[src/rtl/mon_mem_engine.sv]
// UART-monitor memory engine: command writes, multi-line dump FSM and region fill.
// Optional MON_FILL_PATTERN_EN: fill writes a latched 32-bit pattern instead of zeros.
module mon_mem_engine #(
    parameter int DBW      = 128,
    parameter int SNDW     = 2,
    parameter int FILL_LG2 = 12
) (
    input  logic              clk,
    input  logic              rst_n,
    input  logic [31:0]       cmd_data,
    input  logic              wadr_set,
    input  logic              wdata_en,
    input  logic              rstart_set,
    input  logic              rend_set,
    input  logic              rstop,
    input  logic              fill_start,
    output logic [31:0]       d_wadr,
    output logic [DBW-1:0]    d_wdata,
    output logic [DBW/8-1:0]  d_wmask,
    output logic              d_wen,
    input  logic              d_wresp,
    output logic [31:0]       d_radr,
    output logic              d_rstart,
    input  logic [DBW-1:0]    d_rdata,
    input  logic              d_rvalid,
    output logic              snd_start,
    output logic [32*SNDW-1:0] snd_data,
    input  logic              snd_done,
    output logic              dump_busy,
    output logic              fill_busy,
    output logic              cmd_err
);

    localparam int LANES = DBW / 32;
    localparam int LG    = $clog2(LANES);
    localparam int SW    = 32 * SNDW;

    typedef enum logic [2:0] {IDLE, RREQ, RWAIT, SEND, SWAIT} state_t;

    state_t              state, state_nx;
    logic [29:0]         ptr, start_w, end_w, cur;
    logic [DBW-1:0]      line;
    logic [FILL_LG2-1:0] fcnt;
    logic                fill_q, fill_wait, err;
    logic [31:0]         pat;
    logic                dump_idle, cmd_wr, fill_wr, launch, fill_go, snd_phase;
    logic [30:0]         cur_nx;

    assign dump_idle = (state == IDLE);
    assign cmd_wr    = wdata_en & ~fill_q;
    assign fill_wr   = fill_q & ~fill_wait;
    assign launch    = rend_set & dump_idle & ~fill_q;
    assign fill_go   = fill_start & dump_idle & ~fill_q;
    // Extra MSB so an end word of 2^30-1 still terminates.
    assign cur_nx    = {1'b0, cur} + 31'(SNDW);
    assign snd_phase = (state == SEND) || (state == SWAIT);

    assign dump_busy = ~dump_idle;
    assign fill_busy = fill_q;
    assign cmd_err   = err;
    assign d_radr    = d_rstart ? {cur[29:LG], {(LG+2){1'b0}}} : 32'h0;
    assign snd_data  = snd_phase ? SW'(line >> {cur[LG-1:0], 5'b0}) : '0;

`ifdef MON_FILL_PATTERN_EN
    always_ff @(posedge clk or negedge rst_n) begin
        if (!rst_n)       pat <= '0;
        else if (fill_go) pat <= cmd_data;
    end
`else
    assign pat = '0;
`endif

    // Fill owns the write port while busy; command writes are dropped then.
    always_comb begin
        d_wen   = 1'b0;
        d_wadr  = '0;
        d_wdata = '0;
        d_wmask = '0;
        if (fill_wr) begin
            d_wen   = 1'b1;
            d_wadr  = 32'(fcnt) << (LG + 2);
            d_wdata = {LANES{pat}};
        end else if (cmd_wr) begin
            d_wen   = 1'b1;
            d_wadr  = {ptr[29:LG], {(LG+2){1'b0}}};
            d_wdata = {LANES{cmd_data}};
            d_wmask = '1;
            d_wmask[{ptr[LG-1:0], 2'b00} +: 4] = 4'h0;
        end
    end

    always_comb begin
        state_nx  = state;
        d_rstart  = 1'b0;
        snd_start = 1'b0;
        unique case (state)
            IDLE:  if (launch) state_nx = RREQ;
            RREQ: begin
                d_rstart = 1'b1;
                state_nx = RWAIT;
            end
            RWAIT: if (d_rvalid) state_nx = SEND;
            SEND: begin
                snd_start = 1'b1;
                state_nx  = SWAIT;
            end
            SWAIT: begin
                if (snd_done) begin
                    if (cur_nx > {1'b0, end_w})  state_nx = IDLE;
                    else if (cur_nx[LG-1:0] == '0) state_nx = RREQ;
                    else                           state_nx = SEND;
                end
            end
            default: state_nx = IDLE;
        endcase
        if (rstop) state_nx = IDLE;
    end

    always_ff @(posedge clk or negedge rst_n) begin
        if (!rst_n) state <= IDLE;
        else        state <= state_nx;
    end

    always_ff @(posedge clk or negedge rst_n) begin
        if (!rst_n) begin
            ptr       <= '0;
            start_w   <= '0;
            end_w     <= '0;
            cur       <= '0;
            line      <= '0;
            fcnt      <= '0;
            fill_q    <= 1'b0;
            fill_wait <= 1'b0;
            err       <= 1'b0;
        end else begin
            if (wadr_set)    ptr <= cmd_data[31:2];
            else if (cmd_wr) ptr <= ptr + 30'd1;
            if (rstart_set) start_w <= cmd_data[31:2];
            if (launch && !rstop) begin
                end_w <= cmd_data[31:2];
                cur   <= start_w & ~30'(SNDW - 1);
            end
            if (state == RWAIT && d_rvalid) line <= d_rdata;
            if (state == SWAIT && snd_done) cur <= cur_nx[29:0];
            err <= (wdata_en & fill_q)
                 | (rend_set & (~dump_idle | fill_q))
                 | (fill_start & (~dump_idle | fill_q));
            if (fill_go) begin
                fill_q    <= 1'b1;
                fill_wait <= 1'b0;
                fcnt      <= '0;
            end else if (fill_q) begin
                if (fill_wr) begin
                    fill_wait <= 1'b1;
                end else if (d_wresp) begin
                    fill_wait <= 1'b0;
                    if (fcnt == '1) fill_q <= 1'b0;
                    else            fcnt   <= fcnt + 1'b1;
                end
            end
        end
    end

endmodule
[config.mk]
export PLATFORM = asap7
export DESIGN_NAME = mon_mem_engine
export DESIGN_NICKNAME = d
export VERILOG_FILES = /design/src/rtl/mon_mem_engine.sv
export SDC_FILE = /design/constraint.sdc
export NUM_CORES = 1
export LEC_CHECK = 0
export BUFFER_PORTS_ARGS = -buffer_cell BUFx2_ASAP7_75t_R
export CORE_UTILIZATION = 56
export CORNER = TC
export CTS_BUF_LIST = BUFx8_ASAP7_75t_R
export DETAILED_ROUTE_END_ITERATION = 8
export GPL_TIMING_DRIVEN = 0
export HOLD_SLACK_MARGIN = 8.0
export PLACE_DENSITY = 0.9
export RECOVER_POWER = 100
export REMOVE_ABC_BUFFERS = 1
export SLEW_MARGIN = 20
export SYNTH_ARGS = -nofsm -noshare
export SYNTH_HDL_FRONTEND = slang
export SYNTH_SLANG_ARGS = --single-unit
[constraint.sdc]
# times in ps, capacitances in fF
create_clock -name clk -period 640 [get_ports clk]
set_input_delay 32 -clock clk [delete_from_list [all_inputs] [get_ports clk]]
set_output_delay 32 -clock clk [all_outputs]
set_load 2 [all_outputs]
Word-level counts from Yosys, hierarchy flattened. Index checks and enable logic that the tools add are counted.

Register bits after elaboration: 266. Input bits: 171. Logic and storage cells: 97.

Add/sub/neg operators: 4. $lt $le $gt $ge: 1. Equal/unequal tests: 10. Shift-type cells: 3. Muxes and demuxes: 37. Bitwise operators: 17. Reductions and logical operators: 15.

Operators by type and width (count): $mux W128 (2); $shr A128 B7 Y64 (1); $mux W30 (4); $mux W32 (3); $mux W64 (1); $mux W12 (5); $mux W16 (2); $add A30 B2 Y31 const B (1); $gt A31 B30 Y1 (1); $add A30 B1 Y30 const B (1); $not A16 Y16 (1); $or A16 B16 Y16 (1); $shift A4 B6 Y16 const A (1); $shiftx A4 B6 Y16 const A (1); $pmux W3 S5 (1); $mux W1 (13); $add A12 B1 Y12 const B (1); $eq A12 B12 Y1 const B (1); $mux W3 (4); $and A1 B1 Y1 (9); $reduce_bool A2 Y1 (4); $eq A3 B2 Y1 const B (2); $ne A3 B3 Y1 const B (2); $neg A4 Y6 (1); 17 further kinds (24).

Longest topological paths before layout. Gate-level depths: netlist (run 1).

Depth in word-level cells: 7. Depth in mapped cells: 12. Mapped depth without buffers: 9.

Worst setup path before layout (run 1). Ideal clock, no wire load.

Path kind: register to register. Start: register ptr[1]. End: register ptr[29]. Library setup time: 19.1 ps. Data arrival time: 467.4 ps. Setup slack: 153.4 ps. Cell stages (with the launch flop): 11. Clock period less this slack: 486.6 ps. Cell sequence: DFFASRHQNx1 -> BUFx4f -> OR4x1 -> OR5x1 -> OR5x1 -> OR4x1 -> OR4x1 -> OR5x1 -> OR2x2 -> XOR2x2 -> AO21x1.

Word-level cells in the longest chain between the ends: 3.

Ends and longest elaborated chain: from (decl) (line 41) `logic [29:0] ptr, start_w, end_w, cur;`; from (signal assigned) (line 136) `if (wadr_set) ptr <= cmd_data[31:2];`; from (signal assigned) (line 137) `else if (cmd_wr) ptr <= ptr + 30'd1;`; $add A30 B1 Y30 (line 137); $mux W30 (line 137); $mux W30 (line 136).

No other way between the ends. The select of a mux whose other input is x is not followed. A chain may end at the register's enable or synchronous reset.

Worst setup path in the final report (run 1).
Start: register cur[1]. End: register state[1].

Word-level cells in the longest chain between the ends: 7. Elaborated cells between the ends (all ways): 8. Those cells by class: add/sub: 1; order compare: 1; mux: 5; reduce/logical: 1.

Ends and longest elaborated chain: from (decl) (line 41); from (signal assigned) (line 141) `cur <= start_w & ~30'(SNDW - 1);`; from (signal assigned) (line 144) `if (state == SWAIT && snd_done) cur <= cur_nx[29:0];`; $add A30 B2 Y31 * (line 55) `assign cur_nx = {1'b0, cur} + 31'(SNDW);`; parallel branches: the longest is 2 deep, another holds $gt A31 B30 Y1; $mux W2 * (line 109) `if (cur_nx > {1'b0, end_w}) state_nx = IDLE;`; $mux W3 * (line 108) `if (snd_done) begin`; $pmux W3 S5 * (line 96) `unique case (state)`; $mux W3 * (line 116) `if (rstop) state_nx = IDLE;`; to (signal assigned) (line 121) `else state <= state_nx;`; to (decl) (line 40) `state_t state, state_nx;`.

Every way passes the cells marked *. The select of a mux whose other input is x is not followed.

==> impl_metrics.env, run 1 <==
export IMPL_ys_ff_latch=264
export IMPL_ff2ff_path_depth=13
export IMPL_viasPerCell=7.517
export IMPL_cap_violations=0
export IMPL_cts_htree_levels=2
export IMPL_synth_commonest_cells="265 x AO21x1, 264 x DFFASRHQNx1, 235 x BUFx2, 178 x NOR2x1, 135 x INVx1"
export IMPL_m2_length_mm=1.981
export IMPL_vias=21830
export IMPL_cts_hold_repair_buffers=424
export IMPL_leakagePower_nw=243.7
export IMPL_ys_top_cells_by_area="DFFASRHQNx1 43%, AO21x1 9.9%, BUFx2 7.3%"
export IMPL_r2r_end="state[1]$_DFFE_PN0P_"
export IMPL_synth_most_common_cell="AO21x1"
export IMPL_p_clk_frac=0.166
export IMPL_min_delay_path_depth=4
export IMPL_regArea_sq_um=100.1
export IMPL_drc=0
export IMPL_critical_path_required_ps=704
export IMPL_numClockSinks=264
export IMPL_synth_warnings=1
export IMPL_multiInputGateArea_sq_um=110.0
export IMPL_whs_endpoint="start_w[26]$_DFFE_PN0P_"
export IMPL_crit_type="flop to flop"
export IMPL_p_switching_mw=0.9375
export IMPL_grt_setup_unrepaired="no"
export IMPL_die_area_sq_um=502.7
export IMPL_max_freq_mhz=1603
export IMPL_wl_m4_mm=1.301
export IMPL_area_growth_pct=32.32
export IMPL_critPathMaxFanout=12
export IMPL_clkLatencyLatePin_ps=83
export IMPL_die_w_microns=22.42
export IMPL_end_kind="flop"
export IMPL_ys_seq_area_frac=0.4286
export IMPL_final_layout_size_suffix_gt1_frac=0.4702
export IMPL_final_util=0.7495
export IMPL_synth_top_area_frac=0.4286
export IMPL_seqPwrFrac=0.367
export IMPL_yosysUniqueCellTypes=38
export IMPL_root_buffer="BUFx8"
export IMPL_n_antenna_cell=0
export IMPL_core_sq_um=412.3
export IMPL_dp_hpwl_mm=4.283
export IMPL_cts_buffers=34
export IMPL_outcome="finished with violations"
export IMPL_slew_limit_headroom=-0.3099
export IMPL_cts_buffer_depth=3
export IMPL_grt_pass1_wl_mm=10.93
export IMPL_power_total_mw=2.491
export IMPL_setup_viol_count_final=0
export IMPL_pin_count=449
export IMPL_ant_nets=0
export IMPL_fin_crit_sh=0.9747
export IMPL_fillers=1528
export IMPL_synth_top_cell_by_area="DFFASRHQNx1"
export IMPL_drt_first_iter_violations=525
export IMPL_cts_tree="built"
export IMPL_pwr_share_comb=0.467
export IMPL_power_density_mw_per_mm2=8062
export IMPL_max_slew_worst_pin_slew_ps=419.2
export IMPL_grt_max_degree=75
export IMPL_fin_nets=2905
export IMPL_gp_congestion=0.5794
export IMPL_hold_viol_final=0
export IMPL_cp_start_kind="flop"
export IMPL_intPower_mw=1.553
export IMPL_dr_wl_m3_mm=3.625
export IMPL_io_buffers=440
export IMPL_reg2reg_setup_slack_ps=16
export IMPL_min_delay_start="cmd_data[28]"
export IMPL_start_util=0.5664
export IMPL_rr_startpoint="cur[1]$_DFFE_PN0P_"
export IMPL_finalCriticalPeriod_ps=623.8
export IMPL_skew_ps=5.787
export IMPL_grt_overflow=0
export IMPL_arrival_ps=688
export IMPL_dp_cells=2417
export IMPL_wl_per_cell_microns=2.473
export IMPL_synth_area_per_cell_sq_um=0.1340
export IMPL_rows=75
export IMPL_grtUsageTotal=0.1680
export IMPL_clk_pin_slew_ps=15
export IMPL_layoutNonFillerInstCount=2904
export IMPL_wl_mm=7.181
export IMPL_syn_cell_area_sq_um=233.5
export IMPL_postSynth_asyncResetShare=1.000
export IMPL_maxSlewViolCount=146
export IMPL_dieHeight_microns=22.42
export IMPL_ir_drop_mv=3.030
export IMPL_cts_setup_buffers=0
export IMPL_hold_class="primary input to flop"
export IMPL_synthesis_instances=1743
export IMPL_violations="max-slew violations"
export IMPL_grt_pass1_vias=20048
export IMPL_drtPass1Iterations=4
export IMPL_ys_flop_type="DFFASRHQNx1"
export IMPL_p_sw_frac=0.3763
## routing by layer
metal  vias to the layer above  track usage  part of all wire
M1                        7482            -                 -
M2                       11352       0.3579              0.28
M3                        2647       0.3570              0.50
M4                         349      0.06890              0.18
M5                           0      0.03852             0.038
M6                           0            0                 0
M7                           -            0                 0
## power groups by stage
stage	clock (mW)	combinational [mW]	sequential [mW]
CTS	0.410	1.14	0.900
global placement	0	1.01	0.912
finish	0.413	1.16	0.914
detailed placement	0	1.02	0.909
global route	0.430	1.20	0.922
floorplan	0	0.830	0.887
## area by class of cell
type,count,share of cell area
tap,150,0.01416
tie,272,0.03850
timing repair buffer,923,0.2215
clock inverter,13,0.002312
multi-input combinational,1104,0.3561
clock buffer,43,0.02435
sequential,264,0.3239
inverter,135,0.01925
## kinds of logic after synthesis
kind of cell | count (synthesis) | share of synthesized area
simple gates | 562 | 0.2163
flops | 264 | 0.4286
other cells | 2 | 0.0003746
buf+inv | 373 | 0.09990
compound gates | 490 | 0.2194
fa+ha+maj | 2 | 0.001124
xor+xnor | 50 | 0.03434
## state kept, by name (all words and copies together) (netlist names), 3 cells and up
register,count
line,128
end_w,30
ptr,30
cur,29
start_w,29
fcnt,12
state,3
## metrics by stage
step,area [sq um],worst slack [ps],TNS [ps],hold WS [ps]
global route,309.0,9.119,0,8.703
floorplan,227.9,-179.4,-22662,10.84
CTS,313.1,19.79,0,8.239
detailed placement,273.8,24.11,0,48.35
finish,309.0,16.21,0,11.51
global placement,264.4,-327.2,-51214,56.63
## how the worst max path moves through the flow
stage,from,to
floorplan,state[1]$_DFFE_PN0P_,line[10]$_DFFE_PN0P_
global placement,state[1]$_DFFE_PN0P_,line[42]$_DFFE_PN0P_
detailed placement,cur[1]$_DFFE_PN0P_,state[1]$_DFFE_PN0P_
CTS,cur[1]$_DFFE_PN0P_,state[1]$_DFFE_PN0P_
global route,cur[1]$_DFFE_PN0P_,state[1]$_DFFE_PN0P_
finish,cur[1]$_DFFE_PN0P_,state[1]$_DFFE_PN0P_
## worst max-delay path, stage by stage, from the launching register on
cell and delay [ps]:
DFFASRHQNx1 98, BUFx6f 41, OR5x1 61, OR4x1 63, BUFx6f 33, BUFx6f 24
BUFx6f 23, OR3x1 43, XNOR2x2 34, OA211x2 42, OA211x2 39, AO32x1 39
AOI211x1 23, OA31x2 31
## placed cells by master (no fill, tap or decap), types with 3 or more instances in the layout
| master | netlist | layout |
|---|---|---|
| BUFx2 | 235 | 912 |
| AO21x1 | 265 | 265 |
| DFFASRHQNx1 | 264 | 264 |
| TIEHIx1 | 1 | 264 |
| NOR2x1 | 178 | 178 |
| INVx1 | 135 | 140 |
| AND2x2 | 109 | 109 |
| NAND2x1 | 94 | 94 |
| OA211x2 | 87 | 87 |
| AND3x1 | 61 | 61 |
| OR3x1 | 45 | 45 |
| BUFx8 | 0 | 43 |
| OA21x2 | 35 | 35 |
| OR4x1 | 27 | 27 |
| XNOR2x2 | 26 | 26 |
| XOR2x2 | 24 | 24 |
| OR2x2 | 23 | 23 |
| OAI21x1 | 22 | 22 |
| OAI22x1 | 19 | 19 |
| AO32x1 | 17 | 17 |
| AOI21x1 | 11 | 11 |
| OR5x1 | 11 | 11 |
| AO221x1 | 10 | 10 |
| TIELOx1 | 1 | 8 |
| BUFx6f | 0 | 8 |
| NOR3x1 | 7 | 7 |
| AND4x1 | 6 | 6 |
| OA31x2 | 6 | 6 |
| INVx2 | 0 | 5 |
| OA22x2 | 4 | 4 |
| AOI22x1 | 4 | 4 |
| AOI211x1 | 3 | 3 |
Note: power is estimated with default switching activity, not from simulation.
==> run 2: changes to the inputs <==
==> constraint.sdc (replaced) <==
# times in ps, capacitances in fF
create_clock -name clk -period 640 [get_ports clk]
set_input_delay 32 -clock clk [delete_from_list [all_inputs] [get_ports clk]]
set_output_delay 32 -clock clk [all_outputs]
set_load 10 [all_outputs]
==> impl_metrics.env, run 2 (synthesis gave the netlist of run 1 again) <==
export IMPL_pwr_share_comb=0.500
export IMPL_critical_path_required_ps=608
export IMPL_max_slew_worst_pin_slew_ps=419.2
export IMPL_final_layout_size_suffix_gt1_frac=0.4702
export IMPL_cpMostUsedCell="BUFx2"
export IMPL_drtPass1Iterations=4
export IMPL_min_delay_path_depth=4
export IMPL_grt_max_degree=75
export IMPL_ant_nets=0
export IMPL_arrival_ps=595
export IMPL_reg_top3="line x128, end_w x30, ptr x30"
export IMPL_drt_first_iter_violations=525
export IMPL_clkLatencyLatePin_ps=83
export IMPL_crit_path_top_delay_cell="DFFASRHQNx1"
export IMPL_cts_buffers=34
export IMPL_largest_reg_flops=128
export IMPL_crit_cells=9
export IMPL_fin_nets=2905
export IMPL_final_util=0.7488
export IMPL_drc=0
export IMPL_fin_crit_sh=0.9800
export IMPL_die_area_sq_um=502.7
export IMPL_wl_mm=7.182
export IMPL_slew_limit_headroom=-0.3099
export IMPL_n_antenna_cell=0
export IMPL_cap_violations=0
export IMPL_grt_pass1_wl_mm=10.93
export IMPL_max_stage_delay_ps=79
export IMPL_max_freq_mhz=1594
export IMPL_maxSlewViolCount=146
export IMPL_grt_overflow=0
export IMPL_crit_type="flop to output port"
export IMPL_ir_drop_mv=3.548
export IMPL_ff2ff_path_depth=12
export IMPL_grt_pass1_vias=20048
export IMPL_viasPerCell=7.517
export IMPL_area_growth_pct=32.19
export IMPL_root_buffer="BUFx8"
export IMPL_dp_hpwl_mm=4.283
export IMPL_power_density_mw_per_mm2=8599
export IMPL_rows=75
export IMPL_cts_buffer_depth=3
export IMPL_core_sq_um=412.3
export IMPL_wl_per_cell_microns=2.473
export IMPL_path_cells="BUFx2, BUFx2, NAND2x1, BUFx2, BUFx2, BUFx2, BUFx2, AOI21x1, BUFx2"
export IMPL_dieHeight_microns=22.42
export IMPL_outcome="finished with violations"
export IMPL_clk_pin_slew_ps=15
export IMPL_mostFrequentLayoutCell="BUFx2"
export IMPL_violations="max-slew violations"
export IMPL_m2_length_mm=1.982
export IMPL_path_delay_family="buffers and inverters"
export IMPL_grtUsageTotal=0.1680
export IMPL_setup_viol_count_final=0
export IMPL_finalCriticalPeriod_ps=627.2
export IMPL_hold_class="primary input to flop"
export IMPL_leakagePower_nw=243.0
export IMPL_cp_num_buf_inv=7
export IMPL_regMostFlops="line"
export IMPL_die_w_microns=22.42
export IMPL_start_util=0.5664
export IMPL_intPower_mw=1.550
export IMPL_end_kind="output port"
export IMPL_dr_wl_m3_mm=3.625
export IMPL_p_sw_frac=0.4158
export IMPL_io_buffers=440
export IMPL_grt_setup_unrepaired="no"
export IMPL_gp_congestion=0.5794
export IMPL_mostFrequentLayoutCells="912 x BUFx2, 265 x AO21x1, 264 x DFFASRHQNx1, 264 x TIEHIx1, 178 x NOR2x1"
export IMPL_cts_htree_levels=2
export IMPL_pin_count=449
export IMPL_vias=21830
export IMPL_seqPwrFrac=0.344
export IMPL_fin_hold_ws_ps=11.51
export IMPL_hold_viol_final=0
export IMPL_cp_start_kind="flop"
export IMPL_p_switching_mw=1.104
export IMPL_wl_m4_mm=1.301
export IMPL_numClockSinks=264
export IMPL_p_clk_frac=0.156
export IMPL_cts_tree="built"
export IMPL_critPathMaxFanout=14
export IMPL_skew_ps=5.788
run 2: cell count changes in the layout (fill, tap and decap cells not counted):
cell and change:
BUFx24 -1, BUFx4f +1
run 2: power by group through the flow:
| stage | combinational [mW] | clock, mW | sequential [mW] |
|---|---|---|---|
| 5_1_grt | 1.36 | 0.430 | 0.922 |
| 6_report | 1.33 | 0.413 | 0.914 |
| 3_3_place_gp | 1.18 | 0 | 0.912 |
| 2_1_floorplan | 0.997 | 0 | 0.887 |
| 4_1_cts | 1.31 | 0.410 | 0.900 |
| 3_5_place_dp | 1.19 | 0 | 0.909 |
run 2: path summary, 6_finish.rpt:
| kind | start | endpoint | slack [ps] |
|---|---|---|---|
| max | fill_busy$_DFF_PN0_ | d_wmask[3] | 13 |
| min | cmd_data[28] | start_w[26]$_DFFE_PN0P_ | 12 |
| max reg2reg | cur[1]$_DFFE_PN0P_ | state[1]$_DFFE_PN0P_ | 14 |
| min reg2reg | start_w[12]$_DFFE_PN0P_ | cur[12]$_DFFE_PN0P_ | 61 |
| max in group asynchronous | rst_n | end_w[13]$_DFFE_PN0P_ | 312 |
| min in group asynchronous | rst_n | line[97]$_DFFE_PN0P_ | 60 |
run 2: through the flow:
| stage | cell area, sq um | setup WS [ps] | setup TNS (ps) | total power [mW] | cells |
|---|---|---|---|---|---|
| global placement | 264.4 | -327.2 | -52353 | 2.095 | 2365 |
| global route | 308.7 | 4.454 | 0 | 2.715 | 2904 |
| finish | 308.7 | 12.82 | 0 | 2.654 | 2904 |
| detailed placement | 273.8 | 24.11 | 0 | 2.095 | 2417 |
| floorplan | 227.9 | -179.4 | -24441 | 1.884 | 1775 |
| CTS | 313.1 | 19.79 | 0 | 2.619 | 2897 |
run 2: final cells by class:
class	instances	area (sq um)
fill	1529	103.6
sequential	264	100.1
tie	272	11.90
timing repair buffer	923	68.12
tap	150	4.374
clock inverter	13	0.7144
multi-input combinational	1104	110.0
inverter	135	5.949
clock buffer	43	7.523
run 2: tightest hold or removal path, cell delays in order:
cell and delay, ps:
BUFx2 15, BUFx2 19, BUFx2 20, AO21x1 21
run 2: layer usage:
layer | GRT usage | part of all wire | up-vias
M1 | - | - | 7482
M2 | 0.3579 | 0.28 | 11352
M3 | 0.3570 | 0.50 | 2647
M4 | 0.06890 | 0.18 | 349
M5 | 0.03852 | 0.038 | 0
M6 | 0 | 0 | 0
M7 | 0 | 0 | -
run 2: repair_timing:
| action | CTS | global route |
|---|---|---|
| hold buffers | 424 | 7 |
| setup buffers | 0 | 0 |
| endpoints found under the hold margin | 288 | 10 |
==> run 3: changes to the inputs <==
--- a/config.mk
+++ b/config.mk
@@ -12,7 +12,7 @@
 export DETAILED_ROUTE_END_ITERATION = 8
 export GPL_TIMING_DRIVEN = 0
 export HOLD_SLACK_MARGIN = 8.0
-export PLACE_DENSITY = 0.9
+export PLACE_DENSITY_LB_ADDON = 0.1
 export RECOVER_POWER = 100
 export REMOVE_ABC_BUFFERS = 1
 export SLEW_MARGIN = 20
==> impl_metrics.env, run 3 (synthesis gave the netlist of run 1 again) <==
export IMPL_rr_startpoint="cur[1]$_DFFE_PN0P_"
export IMPL_dieHeight_microns=22.42
export IMPL_die_area_sq_um=502.7
export IMPL_layoutNonFillerInstCount=2889
export IMPL_fin_hold_ws_ps=10.41
export IMPL_cts_htree_levels=2
export IMPL_grt_max_degree=83
export IMPL_reg2reg_setup_slack_ps=36
export IMPL_leakagePower_nw=245.1
export IMPL_hold_viol_final=0
export IMPL_crit_type="flop to flop"
export IMPL_skew_ps=5.691
export IMPL_max_slew_worst_pin_slew_ps=438.3
export IMPL_final_util=0.7499
export IMPL_gp_congestion=0.5821
export IMPL_start_util=0.5664
export IMPL_ff2ff_path_depth=13
export IMPL_grtUsageTotal=0.1504
export IMPL_end_kind="flop"
export IMPL_cts_buffer_depth=3
export IMPL_finalCriticalPeriod_ps=604.3
export IMPL_min_delay_path_depth=4
export IMPL_setup_viol_count_final=0
export IMPL_cp_start_kind="flop"
export IMPL_largest_reg_flops=128
export IMPL_cts_setup_buffers=0
export IMPL_grt_pass1_vias=19327
export IMPL_clkLatencyLatePin_ps=82
export IMPL_r2r_end="state[1]$_DFFE_PN0P_"
export IMPL_fin_nets=2884
export IMPL_maxSlewViolCount=226
export IMPL_cts_hold_repair_buffers=407
export IMPL_ant_nets=0
export IMPL_die_w_microns=22.42
export IMPL_cts_resized=0
export IMPL_m2_length_mm=2.064
export IMPL_io_buffers=440
export IMPL_ir_drop_mv=3.730
export IMPL_cap_violations=0
export IMPL_drtPass1Iterations=6
export IMPL_grt_pass1_wl_mm=9.976
export IMPL_mostFrequentLayoutCells="886 x BUFx2, 265 x AO21x1, 264 x DFFASRHQNx1, 264 x TIEHIx1, 178 x NOR2x1"
export IMPL_dp_hpwl_mm=4.248
export IMPL_setup_tns_ps=0
export IMPL_arrival_ps=666
export IMPL_grt_setup_unrepaired="no"
export IMPL_power_density_mw_per_mm2=8571
export IMPL_regMostFlops="line"
export IMPL_rows=75
export IMPL_drt_first_iter_violations=650
export IMPL_pin_count=449
export IMPL_drc=0
export IMPL_viasPerCell=7.092
export IMPL_area_growth_pct=32.38
export IMPL_cts_tree="built"
export IMPL_final_cell_area_sq_um=309.1
export IMPL_core_sq_um=412.3
export IMPL_min_delay_start="cmd_data[14]"
export IMPL_whs_endpoint="end_w[12]$_DFFE_PN0P_"
export IMPL_wl_per_cell_microns=2.217
export IMPL_reg_top3="line x128, end_w x30, ptr x30"
export IMPL_dr_wl_m3_mm=3.194
export IMPL_dp_cells=2416
export IMPL_dpl_cell_area_sq_um=273.7
export IMPL_critical_path_required_ps=702
export IMPL_grt_overflow=0
export IMPL_critPathMaxFanout=11
export IMPL_cts_buffers=34
export IMPL_outcome="finished with violations"
export IMPL_wl_mm=6.404
export IMPL_final_layout_size_suffix_gt1_frac=0.4655
export IMPL_max_freq_mhz=1655
export IMPL_fin_crit_sh=0.9442
export IMPL_vias=20489
export IMPL_violations="max-slew violations"
export IMPL_clk_pin_slew_ps=15
export IMPL_n_antenna_cell=0
export IMPL_mostFrequentLayoutCell="BUFx2"
export IMPL_hold_class="primary input to flop"
export IMPL_slew_limit_headroom=-0.3696
export IMPL_numClockSinks=264
export IMPL_root_buffer="BUFx8"
export IMPL_wl_m4_microns=846
[run 3: power breakdown]
part / internal (mW) / leakage, nW / switching [mW]
Sequential: 0.717 / 45.6 / 0.187
Combinational: 0.609 / 187 / 0.696
Clock: 0.261 / 12.1 / 0.180
Total: 1.59 / 245 / 1.06
[run 3: per-layer routing]
metal / up-vias / track usage / part of all wire
M7: - / 0 / 0
M6: 0 / 0 / 0
M5: 0 / 0.04051 / 0.047
M4: 333 / 0.04155 / 0.13
M3: 1750 / 0.3151 / 0.50
M2: 10960 / 0.3394 / 0.32
M1: 7446 / - / -
[run 3: worst max-delay path by stage]
stage                                    start                   end  slack [ps]  depth (start not counted)
after floorplan           state[1]$_DFFE_PN0P_  line[10]$_DFFE_PN0P_        -179                          4
after global placement    state[1]$_DFFE_PN0P_  line[31]$_DFFE_PN0P_        -328                          4
after detailed placement    cur[1]$_DFFE_PN0P_  state[1]$_DFFE_PN0P_          45                         13
after CTS                   cur[1]$_DFFE_PN0P_  state[1]$_DFFE_PN0P_          40                         13
after global routing        cur[1]$_DFFE_PN0P_  state[1]$_DFFE_PN0P_          24                         13
final                       cur[1]$_DFFE_PN0P_  state[1]$_DFFE_PN0P_          36                         13
[run 3: worst max-delay path: stages (launching register included)]
cell and delay, ps:
DFFASRHQNx1 91, BUFx6f 40, OR5x1 60, OR4x1 64, BUFx6f 34, BUFx6f 25
BUFx6f 23, NOR2x1 30, OA211x2 36, OA21x2 22, AND4x1 36, AND5x1 53
AND4x1 36, OA31x2 27
[run 3: area by class of cell]
class | count | area (sq um)
clock inverter | 13 | 0.5978
timing repair buffer | 902 | 67.64
tie | 272 | 11.90
tap | 150 | 4.374
sequential | 264 | 100.1
multi-input combinational | 1104 | 110.0
fill | 2027 | 103.1
inverter | 135 | 5.949
clock buffer | 49 | 8.573
[run 3: per-stage QoR]
step / power, mW / setup WS (ps)
detailed placement: 2.089 / 45.17
finish: 2.649 / 35.72
CTS: 2.639 / 39.74
floorplan: 1.884 / -179.4
global route: 2.729 / 23.65
global placement: 2.096 / -327.7
